[config.mk]
export PLATFORM = asap7
export DESIGN_NAME = rsa_prime_pair_gen
export DESIGN_NICKNAME = d
export VERILOG_FILES = /design/src/rtl/rsa_prime_pair_gen.sv
export SDC_FILE = /design/constraint.sdc
export NUM_CORES = 1
export LEC_CHECK = 0
export ABC_AREA = 1
export BUFFER_PORTS_ARGS = -buffer_cell BUFx2_ASAP7_75t_R
export CAP_MARGIN = 20
export CORE_ASPECT_RATIO = 0.75
export CORE_MARGIN = 1
export CORE_UTILIZATION = 41
export CORNER = TC
export DETAILED_ROUTE_END_ITERATION = 7
export PLACE_DENSITY = 0.74
export SYNTH_ARGS = -nofsm -noshare
export SYNTH_HDL_FRONTEND = slang
export SYNTH_SLANG_ARGS = --single-unit
[constraint.sdc]
# times in ps, capacitances in fF
create_clock -name clk -period 460 [get_ports clk]
set_input_delay 23 -clock clk [delete_from_list [all_inputs] [get_ports clk]]
set_output_delay 23 -clock clk [all_outputs]
set_load 0.5 [all_outputs]
[src/rtl/rsa_prime_pair_gen.sv]
// rsa_prime_pair_gen: searches for two distinct odd probable primes p and q for RSA key
// generation by sequencing a shared external Miller-Rabin tester.
//
// Candidates start at the seed with the MSB and LSB forced to 1 and advance by 2. When
// the step overflows, the search wraps to 2^MBIT+1. The q search continues from the
// candidate after p, so q differs from p.
//
// Optional build macro: PRIME_GEN_SMALLDIV_EN. When it is defined, candidates divisible
// by 3, 5 or 7 are rejected locally in one cycle and are never sent to the tester. The
// p, q, tries and fail results are the same in both builds.
//
// Ports:
//   clk, rst      clock; asynchronous active-low reset
//   start, seed   begin a search (accepted in idle only); starting candidate
//   busy, done    search in progress (through the done cycle); one-cycle end pulse
//   fail          budget of MAX_TRIES candidates exhausted (valid with done, held)
//   p, q          result primes (valid with done when fail=0, held)
//   tries         candidates consumed in the current or last search
//   test_n        candidate presented to the tester, stable from issue through check
//   test_start    one-cycle tester issue strobe
//   test_busy     tester busy flag
//   test_isprime  tester verdict, valid once test_busy falls
module rsa_prime_pair_gen #(
  parameter int unsigned MBIT      = 63,
  parameter int unsigned MAX_TRIES = 1024
) (
  input  logic          clk,
  input  logic          rst,
  input  logic          start,
  input  logic [MBIT:0] seed,
  output logic          busy,
  output logic          done,
  output logic          fail,
  output logic [MBIT:0] p,
  output logic [MBIT:0] q,
  output logic [15:0]   tries,
  output logic [MBIT:0] test_n,
  output logic          test_start,
  input  logic          test_busy,
  input  logic          test_isprime
);

  localparam logic [MBIT:0] CandBase = {1'b1, {(MBIT - 1){1'b0}}, 1'b1};
  localparam logic [MBIT:0] CandStep = {{(MBIT - 1){1'b0}}, 2'b10};
  localparam logic [15:0]   MaxTries = 16'(MAX_TRIES);

  typedef enum logic [2:0] {StIdle, StIssue, StArm, StWait, StCheck, StDone} state_e;

  state_e        state_q, state_d;
  logic [MBIT:0] cand_q, cand_d;
  logic [MBIT:0] p_q, p_d;
  logic [MBIT:0] q_q, q_d;
  logic [15:0]   tries_q, tries_d;
  logic          fail_q, fail_d;
  logic          phase_q, phase_d;  // 0: searching for p, 1: searching for q
  logic          small_div;

  // Next odd candidate; an overflow that clears the MSB restarts at 2^MBIT+1.
  function automatic logic [MBIT:0] advance(input logic [MBIT:0] c);
    logic [MBIT:0] n;
    n = c + CandStep;
    if (!n[MBIT]) n = CandBase;
    return n;
  endfunction

`ifdef PRIME_GEN_SMALLDIV_EN
  localparam logic [MBIT:0] Div3 = {{(MBIT - 1){1'b0}}, 2'd3};
  localparam logic [MBIT:0] Div5 = {{(MBIT - 2){1'b0}}, 3'd5};
  localparam logic [MBIT:0] Div7 = {{(MBIT - 2){1'b0}}, 3'd7};
  assign small_div = ((cand_q % Div3) == '0) || ((cand_q % Div5) == '0) ||
                     ((cand_q % Div7) == '0);
`else
  assign small_div = 1'b0;
`endif

  always_ff @(posedge clk or negedge rst) begin
    if (!rst) begin
      state_q <= StIdle;
      cand_q  <= '0;
      p_q     <= '0;
      q_q     <= '0;
      tries_q <= '0;
      fail_q  <= 1'b0;
      phase_q <= 1'b0;
    end else begin
      state_q <= state_d;
      cand_q  <= cand_d;
      p_q     <= p_d;
      q_q     <= q_d;
      tries_q <= tries_d;
      fail_q  <= fail_d;
      phase_q <= phase_d;
    end
  end

  always_comb begin
    state_d    = state_q;
    cand_d     = cand_q;
    p_d        = p_q;
    q_d        = q_q;
    tries_d    = tries_q;
    fail_d     = fail_q;
    phase_d    = phase_q;
    test_start = 1'b0;
    case (state_q)
      StIdle: begin
        if (start) begin
          cand_d  = seed | CandBase;
          p_d     = '0;
          q_d     = '0;
          tries_d = '0;
          fail_d  = 1'b0;
          phase_d = 1'b0;
          state_d = StIssue;
        end
      end
      StIssue: begin
        // Budget is checked before issue so the tester never starts on an exhausted budget.
        if (tries_q == MaxTries) begin
          fail_d  = 1'b1;
          state_d = StDone;
        end else if (small_div) begin
          tries_d = tries_q + 16'd1;
          cand_d  = advance(cand_q);
        end else begin
          test_start = 1'b1;
          tries_d    = tries_q + 16'd1;
          state_d    = StArm;
        end
      end
      StArm: begin
        if (test_busy) state_d = StWait;
      end
      StWait: begin
        if (!test_busy) state_d = StCheck;
      end
      StCheck: begin
        if (test_isprime && phase_q) begin
          q_d     = cand_q;
          state_d = StDone;
        end else begin
          if (test_isprime) begin
            p_d     = cand_q;
            phase_d = 1'b1;
          end
          cand_d  = advance(cand_q);
          state_d = StIssue;
        end
      end
      StDone: state_d = StIdle;
      default: state_d = StIdle;
    endcase
  end

  assign busy   = (state_q != StIdle);
  assign done   = (state_q == StDone);
  assign fail   = fail_q;
  assign p      = p_q;
  assign q      = q_q;
  assign tries  = tries_q;
  assign test_n = (state_q inside {StIssue, StArm, StWait, StCheck}) ? cand_q : '0;

endmodule

[asap7_excerpts/config.mk]
# From asap7/config.mk (excerpt)
# The design's config.mk overrides what is set with ?=.
export DONT_USE_CELLS          = *x1p*_ASAP7* *xp*_ASAP7*
export DONT_USE_CELLS          += SDF* ICG*
export IO_PLACER_H             ?= M4
export IO_PLACER_V             ?= M5
export PLACE_DENSITY ?= 0.60
export MIN_ROUTING_LAYER       ?= M2
export MIN_CLK_ROUTING_LAYER   ?= M4
export MAX_ROUTING_LAYER       ?= M7
[asap7_excerpts/tech.lef]
# From asap7/lef/asap7_tech_1x_201209.lef (excerpt)
LAYER M2
  TYPE ROUTING ;
  DIRECTION HORIZONTAL ;
  WIDTH 0.018 ;
  PITCH 0.045 0.036 ;
END M2
LAYER M3
  TYPE ROUTING ;
  DIRECTION VERTICAL ;
  PITCH 0.036 ;
  WIDTH 0.018 ;
END M3
LAYER M4
  TYPE ROUTING ;
  DIRECTION HORIZONTAL ;
  PITCH 0.048 ;
  WIDTH 0.024 ;
END M4
LAYER M5
  TYPE ROUTING ;
  DIRECTION VERTICAL ;
  PITCH 0.048 ;
  WIDTH 0.024 ;
END M5
LAYER M6
  TYPE ROUTING ;
  DIRECTION HORIZONTAL ;
  PITCH 0.064 ;
  WIDTH 0.032 ;
END M6
LAYER M7
  TYPE ROUTING ;
  DIRECTION VERTICAL ;
  PITCH 0.064 ;
  WIDTH 0.032 ;
  TYPE ROUTING ;
  DIRECTION VERTICAL ;
END M7
# From asap7/lef/asap7sc7p5t_28_R_1x_220121a.lef (excerpt)
SITE asap7sc7p5t
  CLASS CORE ;
  SIZE 0.054 BY 0.270 ;
END asap7sc7p5t
[asap7_excerpts/setRC.tcl]
# From asap7/setRC.tcl (excerpt)
# kohm/um and fF/um, for estimates until the routed wires are extracted.
set_layer_rc -layer M2 -resistance 4.62311E-02 -capacitance 1.84542E-01
set_layer_rc -layer M3 -resistance 3.63251E-02 -capacitance 1.53955E-01
set_layer_rc -layer M4 -resistance 2.03083E-02 -capacitance 1.89434E-01
set_layer_rc -layer M5 -resistance 1.93005E-02 -capacitance 1.71593E-01
set_layer_rc -layer M6 -resistance 1.18619E-02 -capacitance 1.76146E-01
set_layer_rc -layer M7 -resistance 1.25311E-02 -capacitance 1.47030E-01
set_wire_rc -signal -resistance 3.23151E-02 -capacitance 1.73323E-01
set_wire_rc -clock -resistance 5.13971E-02 -capacitance 1.44549E-01
[asap7_excerpts/cells.lib]
/* Parts of the Liberty data used for synthesis and timing (excerpt, values as in the source).
   Cells: for some kinds of gate, the type with the most instances after synthesis of the first run.
   It also covers part of the worst setup path after layout of the first run. Some of that path's
   arcs have their delay table, with only the index points near the path's slews and loads. Where
   several tables fit an arc's edges, the slowest sets its delay; tables that set no delay on this
   path are left out. Further tables are examples, with their first few index points only. All files
   have the units and conditions of the first. Other cells, attributes and tables are omitted. */
/* asap7/lib/NLDM/asap7sc7p5t_INVBUF_RVT_TT_nldm_220122.lib.gz */
library (asap7sc7p5t_INVBUF_RVT_TT_nldm_211120) {
  delay_model : table_lookup;
  capacitive_load_unit (1,ff);
  leakage_power_unit : "1pW";
  time_unit : "1ps";
  voltage_unit : "1V";
  nom_temperature : 25;
  nom_voltage : 0.7;
  operating_conditions (PVT_0P7V_25C) {
    process : 1;
    temperature : 25;
    voltage : 0.7;
  }
  lu_table_template (delay_template_7x7_x1) {
    variable_1 : input_net_transition;
    variable_2 : total_output_net_capacitance;
  }
  cell (BUFx2_ASAP7_75t_R) {
    area : 0.0729;
    pin (Y) {
      direction : output;
      function : "A";
      timing () {
        related_pin : "A";
        timing_sense : positive_unate;
        timing_type : combinational;
        cell_fall (delay_template_7x7_x1) {
          index_1 ("20, 40, 80");
          index_2 ("1.44, 2.88");
          values ( \
            "23.8343, 26.8191", \
            "30.2713, 33.4216", \
            "39.1506, 42.5447" \
          );
        }
      }
    }
    pin (A) {
      direction : input;
      capacitance : 0.534279;
      rise_capacitance : 0.534279;
      fall_capacitance : 0.53423;
    }
  }
  cell (BUFx3_ASAP7_75t_R) {
    area : 0.08748;
    pin (Y) {
      direction : output;
      function : "A";
      timing () {
        related_pin : "A";
        timing_sense : positive_unate;
        timing_type : combinational;
        cell_rise (delay_template_7x7_x1) {
          index_1 ("80, 160");
          index_2 ("11.52, 23.04");
          values ( \
            "47.4627, 62.842", \
            "57.2867, 72.6131" \
          );
        }
      }
    }
    pin (A) {
      direction : input;
      capacitance : 0.62959;
      rise_capacitance : 0.62959;
      fall_capacitance : 0.629566;
    }
  }
  cell (INVx1_ASAP7_75t_R) {
    area : 0.04374;
    leakage_power () {
      value : 51.1588;
    }
    pin (Y) {
      direction : output;
      function : "!A";
    }
    pin (A) {
      direction : input;
      capacitance : 0.619928;
      rise_capacitance : 0.619928;
      fall_capacitance : 0.619647;
    }
  }
}
/* asap7/lib/NLDM/asap7sc7p5t_SEQ_RVT_TT_nldm_220123.lib */
library (asap7sc7p5t_SEQ_RVT_TT_nldm_220123) {
  lu_table_template (delay_template_7x7) {
    variable_1 : input_net_transition;
    variable_2 : total_output_net_capacitance;
  }
  power_lut_template (passive_power_template_7x1) {
    variable_1 : input_transition_time;
  }
  cell (DFFASRHQNx1_ASAP7_75t_R) {
    area : 0.37908;
    leakage_power () {
      value : 288.555;
    }
    pin (QN) {
      direction : output;
      function : "IQN";
      timing () {
        related_pin : "CLK";
        timing_sense : non_unate;
        timing_type : rising_edge;
        cell_fall (delay_template_7x7) {
          index_1 ("5, 10, 20, 40");
          index_2 ("2.88, 5.76");
          values ( \
            "67.2161, 80.6453", \
            "68.9454, 82.3745", \
            "72.3062, 85.7377", \
            "77.9739, 91.4094" \
          );
        }
      }
    }
    pin (CLK) {
      direction : input;
      capacitance : 0.462899;
      rise_capacitance : 0.462899;
      fall_capacitance : 0.461096;
      internal_power () {
        when : "(!D * !RESETN * !SETN * !QN)";
        rise_power (passive_power_template_7x1) {
          index_1 ("5, 10");
          values ( \
            "0.267014, 0.264108" \
          );
        }
      }
    }
    pin (D) {
      direction : input;
      capacitance : 0.561679;
      rise_capacitance : 0.561679;
      fall_capacitance : 0.558755;
    }
    pin (RESETN) {
      direction : input;
      capacitance : 0.73979;
      rise_capacitance : 0.73979;
      fall_capacitance : 0.737324;
    }
    pin (SETN) {
      direction : input;
      capacitance : 1.07945;
      rise_capacitance : 1.07724;
      fall_capacitance : 1.07945;
    }
    ff (IQN,IQNN) {
      clear : "!SETN";
      clocked_on : "CLK";
      next_state : "!D";
      preset : "!RESETN";
    }
  }
}
/* asap7/lib/NLDM/asap7sc7p5t_SIMPLE_RVT_TT_nldm_211120.lib.gz */
library (asap7sc7p5t_SIMPLE_RVT_TT_nldm_211120) {
  lu_table_template (delay_template_7x7_x1) {
    variable_1 : input_net_transition;
    variable_2 : total_output_net_capacitance;
  }
  power_lut_template (power_template_7x7_x1) {
    variable_1 : input_transition_time;
    variable_2 : total_output_net_capacitance;
  }
  cell (AND2x2_ASAP7_75t_R) {
    area : 0.08748;
    pin (Y) {
      direction : output;
      function : "(A * B)";
      timing () {
        related_pin : "B";
        timing_sense : positive_unate;
        timing_type : combinational;
        cell_fall (delay_template_7x7_x1) {
          index_1 ("40, 80, 160");
          index_2 ("2.88, 5.76");
          values ( \
            "34.0313, 39.3245", \
            "43.3393, 48.9381", \
            "56.5145, 62.5248" \
          );
        }
      }
    }
    pin (A) {
      direction : input;
      capacitance : 0.483326;
      rise_capacitance : 0.483326;
      fall_capacitance : 0.470103;
    }
    pin (B) {
      direction : input;
      capacitance : 0.526322;
      rise_capacitance : 0.526025;
      fall_capacitance : 0.526322;
    }
  }
  cell (NOR2x1_ASAP7_75t_R) {
    area : 0.08748;
    leakage_power () {
      value : 82.0628;
    }
    pin (Y) {
      direction : output;
      function : "(!A * !B)";
      timing () {
        related_pin : "B";
        timing_sense : negative_unate;
        timing_type : combinational;
        cell_fall (delay_template_7x7_x1) {
          index_1 ("20, 40, 80");
          index_2 ("0.72, 1.44, 2.88");
          values ( \
            "11.6821, 14.8341, 19.867", \
            "15.2783, 19.5744, 26.2043", \
            "20.1884, 25.9605, 35.1044" \
          );
        }
      }
      internal_power () {
        related_pin : "B";
        rise_power (power_template_7x7_x1) {
          index_1 ("5, 10");
          index_2 ("0.72, 1.44");
          values ( \
            "0.228081, 0.232551", \
            "0.22085, 0.227728" \
          );
        }
      }
    }
    pin (A) {
      direction : input;
      capacitance : 1.00136;
      rise_capacitance : 0.963743;
      fall_capacitance : 1.00136;
    }
    pin (B) {
      direction : input;
      capacitance : 1.01718;
      rise_capacitance : 1.01718;
      fall_capacitance : 1.01471;
    }
  }
  cell (XOR2x2_ASAP7_75t_R) {
    area : 0.16038;
    pin (Y) {
      direction : output;
      function : "(A * !B) + (!A * B)";
      timing () {
        related_pin : "A";
        timing_sense : negative_unate;
        timing_type : combinational;
        when : "B";
        cell_rise (delay_template_7x7_x1) {
          index_1 ("10, 20, 40, 80");
          index_2 ("11.52, 23.04, 46.08");
          values ( \
            "56.008, 79.0165, 124.686", \
            "59.2474, 82.2672, 127.932", \
            "64.4496, 87.4534, 133.127", \
            "71.8853, 94.9062, 140.581" \
          );
        }
      }
    }
    pin (A) {
      direction : input;
      capacitance : 0.920837;
      rise_capacitance : 0.839147;
      fall_capacitance : 0.920837;
    }
    pin (B) {
      direction : input;
      capacitance : 0.972031;
      rise_capacitance : 0.972031;
      fall_capacitance : 0.964337;
    }
  }
}
After elaboration in Yosys (flattened, before gate mapping)
Index checks and enable logic that the tools add are counted.
{"block": "totals", "elab_cells": 63, "n_memories": 0, "latchBits": 0, "register_bits": 213, "input_bits": 69, "out_inout_bits": 212, "ramBits": 0, "romBits": 0}
{"block": "classes", "div_mod_pow": 0, "n_shift": 0, "mux": 28, "multipliers": 0, "magnitude_cmp": 0, "bitwise": 0, "n_eq_ne": 14, "n_reduce_logical": 12, "addsub": 2}
{"cell": "64-bit 2-to-1 mux", "n": 7}
{"cell": "64-bit case mux with 2 select lines", "n": 3}
{"cell": "64-bit by 2-bit adder with 64-bit output (second input constant)", "n": 1}
{"cell": "63-bit 2-to-1 mux", "n": 1}
{"cell": "16-bit 2-to-1 mux", "n": 2}
{"cell": "16-bit case mux with 2 select lines", "n": 1}
{"cell": "16-bit by 1-bit adder with 16-bit output (second input constant)", "n": 1}
{"cell": "16-bit by 11-bit == test with 1-bit output (second input constant)", "n": 1}
{"cell": "2-bit != test (second input constant)", "n": 8}
{"cell": "3-bit 2-to-1 mux", "n": 5}
{"cell": "3-bit case mux with 5 select lines", "n": 1}
{"cell": "3-bit AND reduction", "n": 5}
{"cell": "3-bit by 2-bit == test with 1-bit output (second input constant)", "n": 2}
{"cell": "3-bit == test (second input constant)", "n": 2}
{"cell": "1-bit 2-to-1 mux", "n": 6}
{"cell": "1-bit case mux with 2 select lines", "n": 2}
{"cell": "4-bit AND reduction", "n": 1}
{"cell": "2-bit nonzero test", "n": 2}
{"cell": "4-bit nonzero test", "n": 1}
{"cell": "3-bit by 1-bit == test with 1-bit output (second input constant)", "n": 1}
{"cell": "3-bit logical NOT", "n": 1}
{"cell": "3-bit nonzero test", "n": 1}
{"cell": "1-bit logical AND", "n": 1}

Longest topological paths before layout
Gate-level depths: netlist of the first run.
{"block": "logic_depth", "word_depth": 4, "mapped_depth": 12, "ltp_nobuf": 10}

Worst setup path before layout of the first run
Ideal clock, no wire load.
{"block": "synth_timing", "path_type": "reg-to-reg", "startpoint": "register cand_q[2]", "endpoint": "register cand_q[40]", "period_less_slack_ps": 319.2, "required_time_ps": 438.0, "arrival_ps": 297.1, "setup_ps": 22.0, "path_stages_with_launch": 10, "slack_ps": 140.8, "n_path_buf": 0, "cell_sequence": "DFFASRHQNx1 > NOR2x2 > NAND2x2 > NOR2x2 > NAND2x1 > NOR2x1 > AND2x2 > NOR2x1 > NAND3x2 > AOI21x1"}
{"block": "synth_via", "elab_chain_len": 4}
{"item": "start: declaration", "line": "50", "text": "logic [MBIT:0] cand_q, cand_d;"}
{"item": "start signal: assignment", "line": "87", "text": "cand_q <= cand_d;"}
{"item": "64-bit by 2-bit adder with 64-bit output", "line": "61", "text": "n = c + CandStep;"}
{"item": "63-bit 2-to-1 mux"}
{"item": "64-bit 2-to-1 mux", "line": "138", "text": "if (test_isprime && phase_q) begin"}
{"item": "64-bit case mux with 2 select lines", "line": "105", "text": "case (state_q)"}
No other way between the ends. The select of a mux whose other input is x is not followed.
A chain may end at the register's enable or synchronous reset.

Final worst setup path of the first run
{"block": "layout_timing", "startpoint": "register state_q[1]", "endpoint": "output port test_n[19]"}
{"block": "layout_via", "elab_chain_len": 3, "word_cells_on_any_way": 6, "cone_classes": "eq/ne (4); mux (1); reduce/logical (1)"}
{"item": "start: declaration", "line": "49", "text": "state_e state_q, state_d;"}
{"item": "start signal: assignment", "line": "78", "text": "state_q <= StIdle;"}
{"item": "start signal: assignment", "line": "86", "text": "state_q <= state_d;"}
{"item": "3-bit by 1-bit == test with 1-bit output, or another cell as far along", "line": "161", "text": "assign test_n = (state_q inside {StIssue, StArm, StWait, StCheck}) ? cand_q : '0;"}
{"item": "4-bit nonzero test *", "line": "161"}
{"item": "64-bit 2-to-1 mux *", "line": "161"}
{"item": "end: declaration", "line": "37", "text": "output logic [MBIT:0] test_n,"}
Mark *: on every way between the ends. The rest lies on a longest branch, timed or not.

Cells and area after synthesis of the first run, for the excerpt's cell types
{"lib_cell": "NOR2x1", "n": 368, "area_um2": 32.193}
{"lib_cell": "DFFASRHQNx1", "n": 213, "area_um2": 80.744}
{"lib_cell": "INVx1", "n": 207, "area_um2": 9.054}
{"lib_cell": "AND2x2", "n": 105, "area_um2": 9.185}
{"lib_cell": "BUFx2", "n": 65, "area_um2": 4.738}
{"lib_cell": "BUFx3", "n": 56, "area_um2": 4.899}
{"lib_cell": "XOR2x2", "n": 25, "area_um2": 4.010}
{"lib_cell": "other types (24)", "n": 643, "area_um2": 71.879}
{"lib_cell": "all cells", "n": 1682, "area_um2": 216.703}

Slew, load and delay along the final worst setup path of the first run
With extracted wires. A load is pins plus wire; the timer also models wire resistance, so a delay can differ from the table's value at that load.
{"block": "layout_launch", "path_type": "reg-to-output", "launch_clock_arrival_ps": 84.3}
{"lib_cell": "DFFASRHQNx1", "pins": "CLK to QN", "edges": "rise to fall", "input_wire_delay_ps": 0.0, "input_slew_ps": 16.4, "load_fF": 3.64, "arc_delay_ps": 74.4, "t_out_ps": 158.7}
{"lib_cell": "AND2x2", "pins": "B to Y", "edges": "fall to fall", "input_wire_delay_ps": 0.6, "input_slew_ps": 44.6, "load_fF": 5.48, "arc_delay_ps": 39.7, "t_out_ps": 198.9}
{"lib_cell": "XOR2x2", "pins": "A to Y", "edges": "fall to rise", "input_wire_delay_ps": 0.6, "input_slew_ps": 24.6, "load_fF": 28.01, "arc_delay_ps": 87.5, "t_out_ps": 287.0}
{"lib_cell": "BUFx3", "pins": "A to Y", "edges": "rise to rise", "input_wire_delay_ps": 11.3, "input_slew_ps": 142.6, "load_fF": 12.33, "arc_delay_ps": 55.2, "t_out_ps": 353.5}
{"lib_cell": "NOR2x1", "pins": "B to Y", "edges": "rise to fall", "input_wire_delay_ps": 2.8, "input_slew_ps": 44.9, "load_fF": 0.80, "arc_delay_ps": 16.3, "t_out_ps": 372.6}
{"lib_cell": "BUFx2", "pins": "A to Y", "edges": "fall to fall", "input_wire_delay_ps": 0.1, "input_slew_ps": 24.6, "load_fF": 0.74, "arc_delay_ps": 23.8, "t_out_ps": 396.5}
{"block": "layout_capture", "arrival_ps": 396.6, "required_time_ps": 437.0, "slack_ps": 40.4}

==> results.toml, run 1 <==
[outcome]
violations = "slew limit"
status = "finished with violations"

[sta]
drv_slew = 17
min_period_over_period = 0.912
finClkSkew_ps = 7.58
fmax_ghz = 2.38
setup_viol = 0
rsz0062_at_grt = "false"
max_slew_margin = -0.0141
tightest_slew_ps = 325
hold_viol = 0
setup_slack_ps = 40.4
setup_tns_ps = 0
period_needed_ps = 420

[grt]
grt_use_total = 0.105
grt_start_max_net_pins = 83
gr-total-overflow = 0
grt_pass1_vias = 15700
grt_pass1_wl_um = 8530

[floorplan]
die_x_um = 28.5
initial_utilization = 0.415
rows = 73
die_y_um = 21.9
dieArea_um2 = 625
ios = 281
core-area_um2 = 523

[placed_design]
gp_congestion = 0.583
placement.io_buffers = 278
place_hpwl_um = 4080
post-place-ws_ps = 59.6

[setup_path]
crit_slowest_cell = "XOR2x2"
ff2ff_setup_slack_ps = 49
worstPathRequired_ps = 437
timing.rr.end = "cand_q[39]"
r2r_cells = 11
worstSetupPathType = "reg -> out"
worstPathCellList = "AND2x2 > XOR2x2 > BUFx3 > NOR2x1 > BUFx2"
crit_path_end_kind = "output pin"
reg2reg_from = "cand_q[1]"
cp.arrival_ps = 397
worst-path-max-fanout = 20
critPathLaunchType = "flop"
slowest_delay_ps = 87

[logic_synthesis]
synth.largest_area_cell = "DFFASRHQNx1"
synth.yosys.seq_area_share = 0.373
yosys.area_share.xor_xnor = 0.0318
yosys-top-cells-count = "NOR2x1, DFFASRHQNx1, INVx1"
synth.distinct_cells = 31
synth.avg_cell_area_um2 = 0.129
syn_area_um2 = 217
yosysTopAreaCellShare = 0.373
synthCells = 1682
ys_async_sr_fraction = 1.00
yosysMostFrequentCell = "NOR2x1"
synth_top_flop_cell = "DFFASRHQNx1"
synth-compound-area-share = 0.151
ys_ff_latch = 213
yosysWarnings = 1
synthAdderAreaFrac = 0
synth-simple-area-share = 0.341
synth_comb_area_leader = "simple AND/OR/NAND/NOR gates"
ys_top_cells_by_area = "DFFASRHQNx1, NOR2x1, AOI21x1, AO21x1, NAND2x1"

[routing]
wirelength_um = 5520
m4_length_um = 586
dr_wl_m3_um = 2570
vias_per_cell = 6.76
ant_nets = 0
drc = 0
wl_m2_um = 2160
drt_iter0_markers = 297
wire_per_inst_um = 2.23
first_pass_iters = 4
vias = 16700

[power]
p_leak_nw = 195
p_per_area_nw_per_um2 = 14500
power.total_mw = 3.81
vdd_ir_drop_max_mv = 5.07

[clocking]
cts_max_level = 1
path_clk_slew_ps = 17
holdBufCountCts = 196
cts_tree = "done"
clock_latency_ps = 84
cts_root_buffer = "BUFx8"
cts_buffer_depth = 3
numCtsBuffers = 14
cts_setup_buffers = 0
cts.sinks = 213

[cells_and_area]
layout-drive-gt1-share = 0.322
n_antenna_cell = 0
synthToLayoutAreaGrowth_pct = 21.4
finalNetCount = 2357
nFillCells = 2804

[min_path]
whs_endpoint = "phase_q"
min_path_cells = 4
hp-start = "test_isprime"
hold_path_class = "in -> reg"

[flow_run]
maxCapViolCount = 0
-- through the flow --
stage	hold slack [ps]	instances	util	area, um2
2_1_floorplan	1.84	1894	-	226
3_3_place_gp	36.1	2259	0.465	243
3_5_place_dp	35.4	2259	0.465	243
4_1_cts	2.28	2478	0.503	263
5_1_grt	2.06	2478	0.503	263
6_report	4.99	2478	0.503	263
-- flip-flops by register name (all words and copies together) (netlist names) --
register,cells
q,64
fail,1
state_q,3
cand_q,64
phase_q,1
p,64
tries,16
-- layout make-up --
cell class / count / area, um2 / area share
Clock inverter: 3 / 0.277 / 0.00105
Sequential cell: 213 / 80.7 / 0.307
Tie cell: 213 / 9.32 / 0.0354
Clock buffer: 20 / 5.23 / 0.0199
Tap cell: 183 / 5.34 / 0.0203
Multi-Input combinational cell: 1119 / 114 / 0.432
Inverter: 210 / 9.26 / 0.0352
Timing Repair Buffer: 517 / 39.4 / 0.150
-- routing by layer --
metal | track usage | vias up
M3 | 0.207 | 1117
M5 | 0.0232 | 2
M7 | 0 | -
M4 | 0.0254 | 197
M1 | - | 6174
M6 | 0 | 0
M2 | 0.259 | 9251
-- report_power, final --
group,total (mW),switching (mW),internal (mW),leakage [nW]
Clock,0.447,0.206,0.241,8.42
Combinational,2.39,1.33,1.06,153
Sequential,0.977,0.249,0.728,33.7
-- kinds of logic after synthesis --
group | Yosys count
AOI/OAI and AO/OA | 313
xor gates and xnor gates | 43
buffers and inverters | 349
and+or+nand+nor | 763
other | 1
DFF | 213
-- critical path, delay by kind of cell (launching register included) --
family | cells | cell delay (ps)
xor+xnor | 1 | 87
buf+inv | 2 | 79
flops | 1 | 74
simple gates | 2 | 56
-- cell usage in the layout, fill, tap and decap left out, types with 5 or more instances in the layout --
| cell type | n |
|---|---|
| NOR2x2 | 12 |
| XNOR2x2 | 18 |
| INVx2 | 5 |
| AND3x1 | 83 |
| INVx1 | 205 |
| NAND3x2 | 10 |
| AO21x1 | 127 |
| DFFASRHQNx1 | 213 |
| BUFx16f | 12 |
| TIEHIx1 | 213 |
| AND2x2 | 105 |
| AO32x1 | 6 |
| BUFx8 | 5 |
| NAND2x1 | 114 |
| NOR2x1 | 368 |
| BUFx3 | 29 |
| AO21x2 | 5 |
| BUFx6f | 14 |
| OAI21x1 | 10 |
| XOR2x2 | 25 |
| OA21x2 | 6 |
| AOI21x1 | 156 |
| NAND3x1 | 51 |
| NAND2x2 | 11 |
| BUFx2 | 473 |
-- worst max-delay path by stage --
stage	endpoint	slack (ps)	cells after the start	startpoint
detailed placement	cand_q[36]	60	11	cand_q[1]
floorplan	cand_q[40]	141	9	cand_q[2]
finish	test_n[19]	40	5	state_q[1]
global placement	cand_q[36]	63	11	cand_q[1]
CTS	test_n[12]	40	5	state_q[1]
global route	test_n[20]	27	5	state_q[2]
No activity file was read; power rests on OpenSTA's default activity.
==> run 2, diff against run 1 <==
Settings changed: CORE_UTILIZATION 41 to 25, PLACE_DENSITY 0.74 to 0.55.
==> results.toml, run 2 (synthesis results as in run 1) <==
[cells_and_area]
n_antenna_cell = 0
synthToLayoutAreaGrowth_pct = 22.5
layout-drive-gt1-share = 0.326
nFillCells = 4230
finalNetCount = 2370
final_common_cell = "BUFx2"
layout_common_cells = "BUFx2, NOR2x1, DFFASRHQNx1, TIEHIx1, INVx1"

[sta]
setup_viol = 0
min_period_over_period = 0.928
hold_viol = 0
drv_slew = 0
setup_slack_ps = 33.2
max_slew_margin = 0.279
tightest_slew_ps = 231
setup_tns_ps = 0
rsz0062_at_grt = "false"
fmax_ghz = 2.34
finClkSkew_ps = 9.25
period_needed_ps = 427

[clocking]
clock_latency_ps = 88
cts_max_level = 1
path_clk_slew_ps = 16
cts_setup_buffers = 0
numCtsBuffers = 15
cts_buffer_depth = 3
cts.sinks = 213
cts_root_buffer = "BUFx8"
cts_tree = "done"

[placed_design]
post-place-ws_ps = 66.7
placement.io_buffers = 278
gp_congestion = 0.581
place_hpwl_um = 4760

[min_path]
hold_path_class = "in -> async"

[power]
p_leak_nw = 195
vdd_ir_drop_max_mv = 4.69
p_per_area_nw_per_um2 = 14500

[setup_path]
crit_slowest_cell = "DFFASRHQNx1"
slowest_delay_ps = 87
reg2reg_from = "state_q[2]"
worstSetupPathType = "reg -> out"
crit_path_end_kind = "output pin"
ff2ff_setup_slack_ps = 52
timing.rr.end = "cand_q[21]"
cp-startpoint = "state_q[2]"
worstPathRequired_ps = 437
worstPathCellList = "INVx2 > XOR2x2 > BUFx6f > NOR2x1 > BUFx2"
cp.arrival_ps = 404
critPathLaunchType = "flop"
r2r_cells = 8
worst-path-max-fanout = 28
cp-endpoint = "test_n[57]"

[routing]
wirelength_um = 6270
ant_nets = 0
wire_per_inst_um = 2.46
m4_length_um = 527
drc = 0
drt_iter0_markers = 364
vias = 16700
vias_per_cell = 6.56
dr_wl_m3_um = 2810
first_pass_iters = 4
wl_m2_um = 2730

[floorplan]
die_x_um = 36.0
core-area_um2 = 862
dieArea_um2 = 990
die_y_um = 27.5
initial_utilization = 0.251
ios = 281
rows = 94

[grt]
grt_start_max_net_pins = 66
grt_pass1_vias = 15400
gr-total-overflow = 0
grt_pass1_wl_um = 9240
grt_use_total = 0.0746

[outcome]
status = "finished clean"

[flow_run]
maxCapViolCount = 0
==> run 2: cell types whose count changed in the layout (fill, tap and decap cells not counted), sizes merged <==
cell | previous run | this run
BUF | 537 | 552
INV | 213 | 211
==> run 2: routing by layer <==
layer,up-vias,part of all wire,track usage
M7,-,0,0
M6,0,0,0
M5,2,0.032,0.0134
M4,213,0.084,0.0222
M3,896,0.45,0.140
M2,9367,0.44,0.190
M1,6199,-,-
==> run 2: worst min path at each step <==
| stage | startpoint | to | slack [ps] | depth (start not counted) |
|---|---|---|---|---|
| 2_1_floorplan | rst | cand_q[0] | 2 | 0 |
| 3_5_place_dp | rst | q[10] | 25 | 1 |
| 5_1_grt | rst | p[10] | 3 | 5 |
| 6_report | rst | p[12] | 3 | 5 |
| 4_1_cts | seed[36] | cand_q[36] | 4 | 6 |
| 3_3_place_gp | rst | q[10] | 24 | 1 |
==> run 2: critical path: cells and delay by family (launching register included) <==
family | cells | cell delay, ps
xor+xnor | 1 | 79
simple gates | 1 | 21
flops | 1 | 87
buf+inv | 3 | 97
==> run 2: repair_timing <==
item | 4_1_cts | 5_1_grt
hold buffers | 197 | 0
hold endpoints to repair | 194 | 0
resized for setup | 0 | 0
==> run 2: cell type report <==
class | count | area [um2] | share of cell area
well taps | 236 | 6.88 | 0.0259
flip-flops and latches | 213 | 80.7 | 0.304
multi-input cells | 1119 | 114 | 0.428
repair buffers | 529 | 40.2 | 0.152
tie cells | 213 | 9.32 | 0.0351
inverters | 210 | 9.26 | 0.0349
clock inverters | 1 | 0.0729 | 0.000275
clock buffers | 23 | 5.26 | 0.0198
==> run 2: power breakdown <==
group | internal, mW | leakage (nW) | switching, mW
registers | 0.728 | 33.7 | 0.231
logic | 1.07 | 154 | 1.37
clock network | 0.234 | 7.99 | 0.207
==> run 2: per-stage QoR <==
step	area [um2]	hold WS (ps)	cells	util	total power, mW
3_5_place_dp	246	25.2	2323	0.285	3.30
4_1_cts	265	4.20	2544	0.308	3.87
6_report	265	3.14	2544	0.308	3.84
2_1_floorplan	226	1.84	1894	-	2.80
5_1_grt	265	2.82	2544	0.308	4.01
3_3_place_gp	246	23.5	2323	0.285	3.29
